$ cat config.mk
export PLATFORM = asap7
export DESIGN_NAME = fnd_scan_driver
export DESIGN_NICKNAME = d
export VERILOG_FILES = /design/src/rtl/fnd_scan_driver.sv
export SDC_FILE = /design/constraint.sdc
export NUM_CORES = 1
export LEC_CHECK = 0
export BUFFER_PORTS_ARGS = -buffer_cell BUFx2_ASAP7_75t_R
export CAP_MARGIN = 20
export CORE_MARGIN = 1.2
export CORE_UTILIZATION = 41
export CORNER = TC
export DETAILED_ROUTE_END_ITERATION = 16
export SLEW_MARGIN = 20
export SYNTH_ARGS = -nofsm -noshare
export SYNTH_HDL_FRONTEND = slang
export SYNTH_SLANG_ARGS = --single-unit
$ cat constraint.sdc
# times in ps, capacitances in fF
create_clock -name clk -period 350 [get_ports clk]
set_clock_uncertainty 10 [all_clocks]
set_input_delay 17.5 -clock clk [delete_from_list [all_inputs] [get_ports clk]]
set_output_delay 17.5 -clock clk [all_outputs]
set_load 10 [all_outputs]
$ cat src/rtl/fnd_scan_driver.sv
// fnd_scan_driver
//
// Time-multiplexed 4-digit common-anode 7-segment driver for the stopwatch.
// Takes the packed 5-digit BCD value, shows a 4-digit window of it, snapshots
// the value once per scan frame so digits never tear, blanks all anodes for a
// few clocks at the start of every digit slot to suppress ghosting, and can
// blink the whole display.
//
// Ports:
//   clk       system clock (only clock)
//   reset     synchronous, active-high
//   value     packed BCD: [3:0]=min10 [7:4]=min1 [11:8]=sec10 [15:12]=sec1 [19:16]=csec10
//   window    0 = MM.SS, 1 = M.SS.c (sampled at frame boundaries only)
//   blank_lz  leading-zero blanking of min10 in window 0
//   blink     force display dark during the off blink phase
//   an        anodes, active-low, an[3] leftmost
//   seg       {g,f,e,d,c,b,a}, active-low
//   dp        decimal point, active-low
module fnd_scan_driver #(
    parameter int unsigned CLOCK_FREQ  = 50_000_000,
    parameter int unsigned PRESCALER   = CLOCK_FREQ / 4000,
    parameter int unsigned BLANK_CYC   = 16,
    parameter int unsigned BLINK_TICKS = 1000
) (
    input  logic        clk,
    input  logic        reset,
    input  logic [19:0] value,
    input  logic        window,
    input  logic        blank_lz,
    input  logic        blink,
    output logic [3:0]  an,
    output logic [6:0]  seg,
    output logic        dp
);

    localparam int unsigned CNT_W = (PRESCALER > 1) ? $clog2(PRESCALER) : 1;
    localparam int unsigned PH_W  = (BLINK_TICKS > 1) ? $clog2(BLINK_TICKS) : 1;

    localparam logic [CNT_W-1:0] CNT_LAST  = CNT_W'(PRESCALER - 1);
    localparam logic [CNT_W-1:0] CNT_BLANK = CNT_W'(BLANK_CYC);
    localparam logic [PH_W-1:0]  PH_LAST   = PH_W'(BLINK_TICKS - 1);

    logic [CNT_W-1:0] cnt;
    logic [1:0]       idx;
    logic [19:0]      val_q;
    logic             win_q;
    logic [PH_W-1:0]  ph_cnt;
    logic             phase;

    logic             tick;
    logic [3:0]       nib;
    logic             dp_lit;
    logic             lz;
    logic [6:0]       glyph;
    logic [3:0]       an_d;
    logic [6:0]       seg_d;
    logic             dp_d;

    assign tick = (cnt == CNT_LAST);

    always_comb begin
        nib    = '0;
        dp_lit = 1'b0;
        glyph  = 7'b0111111;
        an_d   = '1;

        if (!win_q) begin
            case (idx)
                2'd3:    nib = val_q[3:0];
                2'd2:    nib = val_q[7:4];
                2'd1:    nib = val_q[11:8];
                default: nib = val_q[15:12];
            endcase
            dp_lit = (idx == 2'd2);
        end else begin
            case (idx)
                2'd3:    nib = val_q[7:4];
                2'd2:    nib = val_q[11:8];
                2'd1:    nib = val_q[15:12];
                default: nib = val_q[19:16];
            endcase
            dp_lit = (idx == 2'd3) || (idx == 2'd1);
        end

        case (nib)
            4'd0:    glyph = 7'b1000000;
            4'd1:    glyph = 7'b1111001;
            4'd2:    glyph = 7'b0100100;
            4'd3:    glyph = 7'b0110000;
            4'd4:    glyph = 7'b0011001;
            4'd5:    glyph = 7'b0010010;
            4'd6:    glyph = 7'b0000010;
            4'd7:    glyph = 7'b1111000;
            4'd8:    glyph = 7'b0000000;
            4'd9:    glyph = 7'b0010000;
            default: glyph = 7'b0111111;
        endcase

        // Leading zero only ever applies to the min10 slot of window 0.
        lz = !win_q && blank_lz && (val_q[3:0] == 4'd0) && (idx == 2'd3);

        if (lz || (cnt < CNT_BLANK) || (blink && phase)) begin
            an_d = '1;
        end else begin
            an_d = ~(4'b0001 << idx);
        end

        seg_d = lz ? 7'h7F : glyph;
        dp_d  = lz ? 1'b1 : ~dp_lit;
    end

    always_ff @(posedge clk) begin
        if (reset) begin
            cnt    <= '0;
            idx    <= '0;
            val_q  <= '0;
            win_q  <= 1'b0;
            ph_cnt <= '0;
            phase  <= 1'b0;
            an     <= '1;
            seg    <= 7'h7F;
            dp     <= 1'b1;
        end else begin
            an  <= an_d;
            seg <= seg_d;
            dp  <= dp_d;

            if (tick) begin
                cnt <= '0;
                idx <= idx + 2'd1;
                // Snapshot at the frame boundary so the new frame starts at idx=0 with it.
                if (idx == 2'd3) begin
                    val_q <= value;
                    win_q <= window;
                end
                if (ph_cnt == PH_LAST) begin
                    ph_cnt <= '0;
                    phase  <= ~phase;
                end else begin
                    ph_cnt <= ph_cnt + 1'b1;
                end
            end else begin
                cnt <= cnt + 1'b1;
            end
        end
    end

endmodule

==> impl_metrics.env, run 1 <==
export IMPL_status="finished clean"
export IMPL_chipHeight_um=12.5
export IMPL_cp_data_arrival_time_ps=377
export IMPL_rsz0062_at_grt="false"
export IMPL_die_w_um=12.5
export IMPL_htreeDepth=3
export IMPL_path_clk_slew_ps=33
export IMPL_root_buffer="BUFx2"
export IMPL_clock_fmax_ghz=2.96
export IMPL_synth_fp_nets=334
export IMPL_tns_ps=0
export IMPL_cp_required_ps=389
export IMPL_busiest_layer="M2"
export IMPL_slew_headroom=0.693
export IMPL_start_util=0.429
export IMPL_end_kind="flop"
export IMPL_rows=36
export IMPL_core_area_um2=97.1
export IMPL_power_density_nw_per_um2=8120
export IMPL_placed_area_um2=46.0
export IMPL_hpwl_um=491
export IMPL_start_kind="flop"
export IMPL_hold_violations=0
export IMPL_min_path_type="in2reg"
export IMPL_clk_latency_ps=64
export IMPL_antenna_cells=0
export IMPL_antenna_left=0
export IMPL_first_iter_violations=114
export IMPL_synth_compound_area_share=0.166
export IMPL_wire_per_inst_um=1.48
export IMPL_drc=0
export IMPL_clk_path_buf_depth=2
export IMPL_via_per_inst=6.11
export IMPL_area_delta_synth_final_pct=26.1
export IMPL_synth_comb_area_leader="simple AND/OR/NAND/NOR gates"
export IMPL_grt_pass1_wl_mm=1.20
export IMPL_syn_area_per_cell_um2=0.135
export IMPL_wirelength_um=718
export IMPL_power_leakage_uw=0.0519
export IMPL_fin_nets=434
export IMPL_synth_xor_area_share=0.0424
export IMPL_setup_violations_final=0
export IMPL_final_common_cell="BUFx2"
export IMPL_seq_area_frac_synth=0.420
export IMPL_ys_types=33
export IMPL_setup_worst_path_class="reg2reg"
export IMPL_final_cell_mix="BUFx2, DFFHQNx1, NAND2x1, OA211x2, INVx1"
export IMPL_max_slew_worst_pin_slew_ps=98.3
export IMPL_cts_tree="built"
export IMPL_drive_gt1_frac=0.478
export IMPL_synthSimpleGateAreaFrac=0.311
export IMPL_drtPass1Iterations=4
export IMPL_place_congestion=0.528
export IMPL_io_buffers=36
export IMPL_finish_instance_area_um2=52.5
export IMPL_dieArea_um2=156
export IMPL_post_route_period_util=0.967
export IMPL_vdd_drop_max_v=0.00333
export IMPL_netlist_area_leader_share=0.420
export IMPL_grt_use_m2=0.142
export IMPL_syn_area_um2=41.7
export IMPL_cap_violations=0
export IMPL_grt_max_degree=43
export IMPL_cts_made_buffers=9
export IMPL_synth_seq_cells=60
export IMPL_clock_sinks=60
export IMPL_grt_use_m4=0.0232
export IMPL_synthCells=309
export IMPL_yosys_area_top_type="DFFHQNx1"
export IMPL_grt_pass1_vias=2778
export IMPL_path_max_fanout=42
export IMPL_synth_warnings=1
export IMPL_pin_count=37
export IMPL_m3_usage=0.104
export IMPL_vias=2969
export IMPL_synth_area_leaders="DFFHQNx1, NAND2x1, OA211x2"
export IMPL_slew_viol_final=0
export IMPL_overflow=0
export IMPL_synth_fa_ha_area_frac=0
export IMPL_whs_ps=6.06
export IMPL_grtUsageTotal=0.0592
export IMPL_period_minus_slack_ps=338
==> cell type report <==
| class | instances | area, µm² |
|---|---|---|
| clock buffers | 14 | 2.06 |
| inverters | 21 | 0.933 |
| fillers | 527 | 44.6 |
| clock inverters | 2 | 0.175 |
| multi-input cells | 210 | 21.7 |
| repair buffers | 107 | 8.11 |
| well taps | 72 | 2.10 |
| flip-flops and latches | 60 | 17.5 |
==> stage by stage <==
| step | total power (µW) | utilization | worst slack [ps] | std cells |
|---|---|---|---|---|
| floorplan | 224 | - | 19.9 | 309 |
| global placement | 232 | 0.474 | 14.4 | 412 |
| detailed placement | 232 | 0.474 | 12.8 | 412 |
| CTS | 426 | 0.531 | 10.7 | 473 |
| global route | 438 | 0.541 | 3.01 | 486 |
| finish | 426 | 0.541 | 11.7 | 486 |
==> cell usage after synthesis, drive strengths merged <==
master / number
AND2: 18
AND3: 18
AND4: 3
AND5: 1
AO21: 6
AO211: 1
AO221: 6
AO32: 2
AO33: 3
AOI21: 5
AOI221: 2
BUF: 18
DFFHQN: 60
INV: 21
NAND2: 57
NAND3: 1
NOR2: 7
OA21: 4
OA211: 21
OA22: 1
OA33: 1
OAI21: 4
OR2: 12
OR3: 19
OR4: 2
OR5: 5
XNOR2: 4
XOR2: 7
==> worst max-delay path, cell delays in order (launching register included) <==
cell and delay, ps:
DFFHQNx1 58, OR2x2 29, OR5x1 57, OR2x2 37, OR3x1 34, BUFx6f 31
NAND2x1 21, OA211x2 29
==> timing repair <==
action | in CTS | in global routing
hold endpoints to repair | 29 | 15
endpoints found under the setup margin | 0 | 2
resized for setup | 0 | 1
setup buffers | 0 | 0
hold buffers | 45 | 13
==> registers in the layout (all words and copies together) (netlist names) <==
name	cells
phase	1
cnt	14
an	4
dp	1
val_q	20
win_q	1
idx	2
seg	7
ph_cnt	10
==> where the power goes <==
part / switching (µW) / internal (µW)
Sequential: 1.29 / 202
Clock: 79.4 / 114
Combinational: 12.7 / 16.5
==> per-layer routing <==
metal / wire (µm) / share of wire
M5: 26 / 0.036
M4: 46 / 0.064
M3: 317 / 0.44
M6: 0 / 0
M2: 327 / 0.46
M7: 0 / 0
==> path summary, 6_finish.rpt <==
check | start | endpoint | slack (ps) | cells past startpoint
worst max-delay path | cnt[6] | val_q[13] | 12 | 7
worst min-delay path | value[2] | val_q[2] | 6 | 4
worst max register to register | cnt[6] | val_q[13] | 12 | 7
worst min register to register | ph_cnt[2] | ph_cnt[2] | 56 | 2
==> kinds of logic after synthesis <==
family,count (synthesis)
AO/OA/AOI/OAI,56
flip-flops,60
XOR/XNOR,11
AND/OR/NAND/NOR,143
buffers and inverters,39
Note: power is estimated with default switching activity, not from simulation.
==> run 2, diff against run 1 <==
--- a/config.mk
+++ b/config.mk
@@ -7,7 +7,7 @@
 export LEC_CHECK = 0
 export BUFFER_PORTS_ARGS = -buffer_cell BUFx2_ASAP7_75t_R
 export CAP_MARGIN = 20
-export CORE_MARGIN = 1.2
+export CORE_MARGIN = 0.75
 export CORE_UTILIZATION = 41
 export CORNER = TC
 export DETAILED_ROUTE_END_ITERATION = 16
==> impl_metrics.env, run 2 (same netlist as run 1, synthesis figures left out) <==
export IMPL_overflow=0
export IMPL_vias=2906
export IMPL_nFillCells=532
export IMPL_start_kind="flop"
export IMPL_pin_count=37
export IMPL_r2r_start="cnt[6]"
export IMPL_htreeDepth=3
export IMPL_wire_per_inst_um=1.46
export IMPL_grt_pass1_wl_mm=1.18
export IMPL_clock_sinks=60
export IMPL_whs_ps=3.02
export IMPL_utilization=0.520
export IMPL_post_route_period_util=0.980
export IMPL_wirelength_um=716
export IMPL_place_congestion=0.523
export IMPL_cp_data_arrival_time_ps=383
export IMPL_slew_headroom=0.698
export IMPL_cts_made_buffers=9
export IMPL_min_path_type="in2reg"
export IMPL_drc=0
export IMPL_clk_path_buf_depth=2
export IMPL_cp_required_ps=390
export IMPL_largest_reg_flops=20
export IMPL_period_minus_slack_ps=343
export IMPL_reg2reg_setup_slack_ps=7
export IMPL_clk_latency_ps=64
export IMPL_slew_viol_final=0
export IMPL_r2r_cells=7
export IMPL_grtUsageTotal=0.0674
export IMPL_startpoint="cnt[6]"
export IMPL_dieArea_um2=134
export IMPL_tns_ps=0
export IMPL_io_buffers=36
export IMPL_antenna_left=0
export IMPL_drtPass1Iterations=3
export IMPL_area_delta_synth_final_pct=25.3
export IMPL_final_common_cell="BUFx2"
export IMPL_power_density_nw_per_um2=7350
export IMPL_cts_tree="built"
export IMPL_start_util=0.415
export IMPL_path_max_fanout=38
export IMPL_via_per_inst=5.94
export IMPL_antenna_cells=0
export IMPL_hold_violations=0
export IMPL_drive_gt1_frac=0.480
export IMPL_core_area_um2=100
export IMPL_clock_fmax_ghz=2.92
export IMPL_hpwl_um=479
export IMPL_first_iter_violations=127
export IMPL_setup_violations_final=0
export IMPL_largest_registers="val_q: 20 flops, cnt: 14 flops, ph_cnt: 10 flops"
export IMPL_power_leakage_uw=0.0515
export IMPL_instances_no_fill=489
export IMPL_end_kind="flop"
export IMPL_status="finished clean"
export IMPL_rows=37
export IMPL_root_buffer="BUFx2"
export IMPL_final_cell_mix="BUFx2, DFFHQNx1, NAND2x1, OA211x2, INVx1"
export IMPL_fin_nets=435
export IMPL_die_w_um=11.6
export IMPL_cap_violations=0
export IMPL_vdd_drop_max_v=0.00303
export IMPL_dp_cells=417
export IMPL_grt_max_degree=39
export IMPL_cp_endpoint="val_q[19]"
export IMPL_top_register="val_q"
export IMPL_grt_pass1_vias=2757
export IMPL_cts_setup_buffers=0
export IMPL_max_slew_worst_pin_slew_ps=96.5
export IMPL_r2r_end="val_q[19]"
export IMPL_chipHeight_um=11.6
export IMPL_path_clk_slew_ps=33
export IMPL_setup_worst_path_class="reg2reg"
-- run 2: how the worst min path moves through the flow --
stage / from / endpoint / slack [ps] / cells after the start
2_1_floorplan: reset / ph_cnt[1] / 5 / 1
3_3_place_gp: reset / ph_cnt[1] / 33 / 2
3_5_place_dp: reset / ph_cnt[1] / 35 / 2
4_1_cts: reset / ph_cnt[3] / 2 / 4
5_1_grt: reset / ph_cnt[3] / 0.2 / 4
6_report: reset / ph_cnt[3] / 3 / 4
-- run 2: layout make-up --
cell class | instances | area (µm²) | area share
Inverter | 21 | 0.933 | 0.0179
Timing Repair Buffer | 108 | 8.28 | 0.159
Tap cell | 74 | 2.16 | 0.0414
Sequential cell | 60 | 17.5 | 0.335
Clock buffer | 14 | 1.52 | 0.0291
Multi-Input combinational cell | 210 | 21.7 | 0.415
Clock inverter | 2 | 0.146 | 0.00279
-- run 2: worst max-delay path: stages (launching register included) --
cell,delay [ps]
DFFHQNx1,58
OR2x2,29
OR5x1,57
OR2x2,37
OR3x1,37
BUFx10,31
NAND2x1,22
OA211x2,29
-- run 2: layer usage --
metal  wire length, µm  share of wire  up-vias  global-route usage
M4                  39          0.054       27              0.0259
M6                   0              0        0                   0
M5                  20          0.028        0              0.0247
M1                   -              -     1270                   -
M2                 324           0.45     1524               0.160
M3                 331           0.46       85               0.122
M7                   0              0        -                   0
-- run 2: stage by stage --
step	total power [µW]	setup slack [ps]	cell area, µm²
6_report	383	7.14	52.2
5_1_grt	394	-4.23	52.2
4_1_cts	383	9.07	51.4
3_5_place_dp	232	10.2	46.4
3_3_place_gp	232	14.5	46.4
2_1_floorplan	224	19.9	41.7
-- run 2: report_power, final --
part / internal (µW) / switching (µW) / total (µW)
combinational: 16.7 / 13.3 / 30.1
clock: 74.4 / 75.4 / 150
sequential: 203 / 0.864 / 203
total: 294 / 89.6 / 383
-- run 2: timing repair --
item                                    4_1_cts  5_1_grt
endpoints found under the setup margin        0        2
gates resized for setup                       0        1
hold buffers                                 45       11
hold endpoints to repair                     29       11
==> run 3, diff against run 2 <==
--- a/config.mk
+++ b/config.mk
@@ -5,12 +5,12 @@
 export SDC_FILE = /design/constraint.sdc
 export NUM_CORES = 1
 export LEC_CHECK = 0
-export BUFFER_PORTS_ARGS = -buffer_cell BUFx2_ASAP7_75t_R
 export CAP_MARGIN = 20
-export CORE_MARGIN = 0.75
+export CORE_MARGIN = 1
 export CORE_UTILIZATION = 41
 export CORNER = TC
 export DETAILED_ROUTE_END_ITERATION = 16
+export DONT_BUFFER_PORTS = 1
 export SLEW_MARGIN = 20
 export SYNTH_ARGS = -nofsm -noshare
 export SYNTH_HDL_FRONTEND = slang
==> constraint.sdc (replaced) <==
# times in ps, capacitances in fF
create_clock -name clk -period 320 [get_ports clk]
set_clock_uncertainty 10 [all_clocks]
set_input_delay 16 -clock clk [delete_from_list [all_inputs] [get_ports clk]]
set_output_delay 16 -clock clk [all_outputs]
set_load 10 [all_outputs]
==> impl_metrics.env, run 3 (same netlist as run 1, synthesis figures left out) <==
export IMPL_end_kind="flop"
export IMPL_drtPass1Iterations=2
export IMPL_core_area_um2=100
export IMPL_hold_path_depth=4
export IMPL_io_buffers=0
export IMPL_whs_ps=4.27
export IMPL_drc=0
export IMPL_die_w_um=12.1
export IMPL_hpwl_um=501
export IMPL_cts_made_buffers=9
export IMPL_start_util=0.415
export IMPL_utilization=0.541
export IMPL_p_int_uw=336
export IMPL_clock_sinks=60
export IMPL_rows=37
export IMPL_clk_path_buf_depth=2
export IMPL_htreeDepth=3
export IMPL_period_minus_slack_ps=323
export IMPL_max_slew_worst_pin_slew_ps=97.8
export IMPL_final_cell_mix="BUFx2, DFFHQNx1, NAND2x1, BUFx3, OA211x2"
export IMPL_cts_tree="built"
export IMPL_pin_count=37
export IMPL_drive_gt1_frac=0.514
export IMPL_hold_violations=0
export IMPL_r2r_cells=7
export IMPL_power_switching_uw=98.5
export IMPL_cp_required_ps=361
export IMPL_pwr_share_clk=0.412
export IMPL_power_leakage_uw=0.0566
export IMPL_total_power_uw=434
export IMPL_top_register="val_q"
export IMPL_largest_reg_flops=20
export IMPL_final_common_cell="BUFx2"
export IMPL_grtUsageTotal=0.0662
export IMPL_grt_pass1_vias=2846
export IMPL_chipHeight_um=12.1
export IMPL_tns_ps=-7.21
export IMPL_place_congestion=0.513
export IMPL_worst_slack_ps=-2.59
export IMPL_root_buffer="BUFx2"
export IMPL_setup_worst_path_class="reg2reg"
export IMPL_area_delta_synth_final_pct=30.4
export IMPL_grt_pass1_wl_mm=1.27
export IMPL_path_clk_slew_ps=33
export IMPL_overflow=0
export IMPL_vdd_drop_max_v=0.00259
export IMPL_wirelength_um=785
export IMPL_seq_power_share=0.513
export IMPL_cap_violations=0
export IMPL_post_route_period_util=1.01
export IMPL_violations="negative setup slack"
export IMPL_clock_fmax_ghz=3.10
export IMPL_start_kind="flop"
export IMPL_power_density_nw_per_um2=7990
export IMPL_clk_latency_ps=64
export IMPL_first_iter_violations=100
export IMPL_antenna_cells=0
export IMPL_swShare=0.227
export IMPL_slew_headroom=0.694
export IMPL_dieArea_um2=146
export IMPL_status="finished with violations"
export IMPL_slew_viol_final=0
export IMPL_grt_max_degree=31
export IMPL_setup_violations_final=9
export IMPL_path_max_fanout=8
export IMPL_vias=3077
export IMPL_nFillCells=510
export IMPL_antenna_left=0
export IMPL_min_path_type="in2reg"
export IMPL_wire_per_inst_um=1.55
export IMPL_fin_nets=454
export IMPL_wl_m2_um=346
export IMPL_cp_data_arrival_time_ps=364
export IMPL_m3_length_um=364
export IMPL_wl_m4_um=47
export IMPL_pwr_share_comb=0.075
export IMPL_via_per_inst=6.06
export IMPL_rsz0062_at_grt="true"
export IMPL_largest_registers="val_q: 20 flops, cnt: 14 flops, ph_cnt: 10 flops"
[run 3: per-stage QoR]
step / cells / area [µm²] / setup WS [ps]
floorplan: 309 / 41.7 / -10.1
global placement: 396 / 45.1 / -2.80
CTS: 489 / 52.6 / -8.82
detailed placement: 396 / 45.1 / -7.74
global route: 508 / 54.3 / -15.1
finish: 508 / 54.3 / -2.59
[run 3: worst paths after layout]
kind / start / endpoint / slack [ps]
setup / recovery: cnt[6] / ph_cnt[5] / -3
setup reg to reg: cnt[6] / ph_cnt[5] / -3
hold reg to reg: ph_cnt[8] / ph_cnt[8] / 56
hold / removal: value[19] / val_q[19] / 4
[run 3: final cells by class]
| cell class | instances | area, µm² | share of cell area |
|---|---|---|---|
| Tap cell | 74 | 2.16 | 0.0397 |
| Clock buffer | 15 | 1.76 | 0.0325 |
| Inverter | 21 | 0.948 | 0.0174 |
| Multi-Input combinational cell | 210 | 21.8 | 0.402 |
| Clock inverter | 1 | 0.0729 | 0.00134 |
| Timing Repair Buffer | 127 | 10.1 | 0.185 |
| Sequential cell | 60 | 17.5 | 0.322 |
[run 3: power by group through the flow]
stage                     clock network, µW  logic, µW  registers (µW)
after global placement                    0       15.4             232
after CTS                               180       30.5             223
after floorplan                           0       12.4             233
final                                   179       32.7             222
after global routing                    188       34.3             222
after detailed placement                  0       15.5             232
[run 3: critical path: stages, from the launching register on]
cell	delay, ps
DFFHQNx1	59
OR2x2	29
OR5x1	54
OR5x2	63
BUFx3	27
OR3x1	31
NAND2x1	11
AND3x1	25
[run 3: metal layers]
layer | up-vias | part of all wire | GRT usage
M2 | 1626 | 0.44 | 0.150
M7 | - | 0 | 0
M1 | 1308 | - | -
M4 | 30 | 0.060 | 0.0240
M3 | 113 | 0.46 | 0.122
M6 | 0 | 0 | 0
M5 | 0 | 0.034 | 0.0302
[run 3: repair_timing]
item                                    4_1_cts  5_1_grt
hold endpoints to repair                     56       12
setup buffers                                 0        5
resized for setup                             1       11
pin swaps                                     0        9
endpoints found under the setup margin        4       33
gates cloned                                  0        4
hold buffers                                 77       10
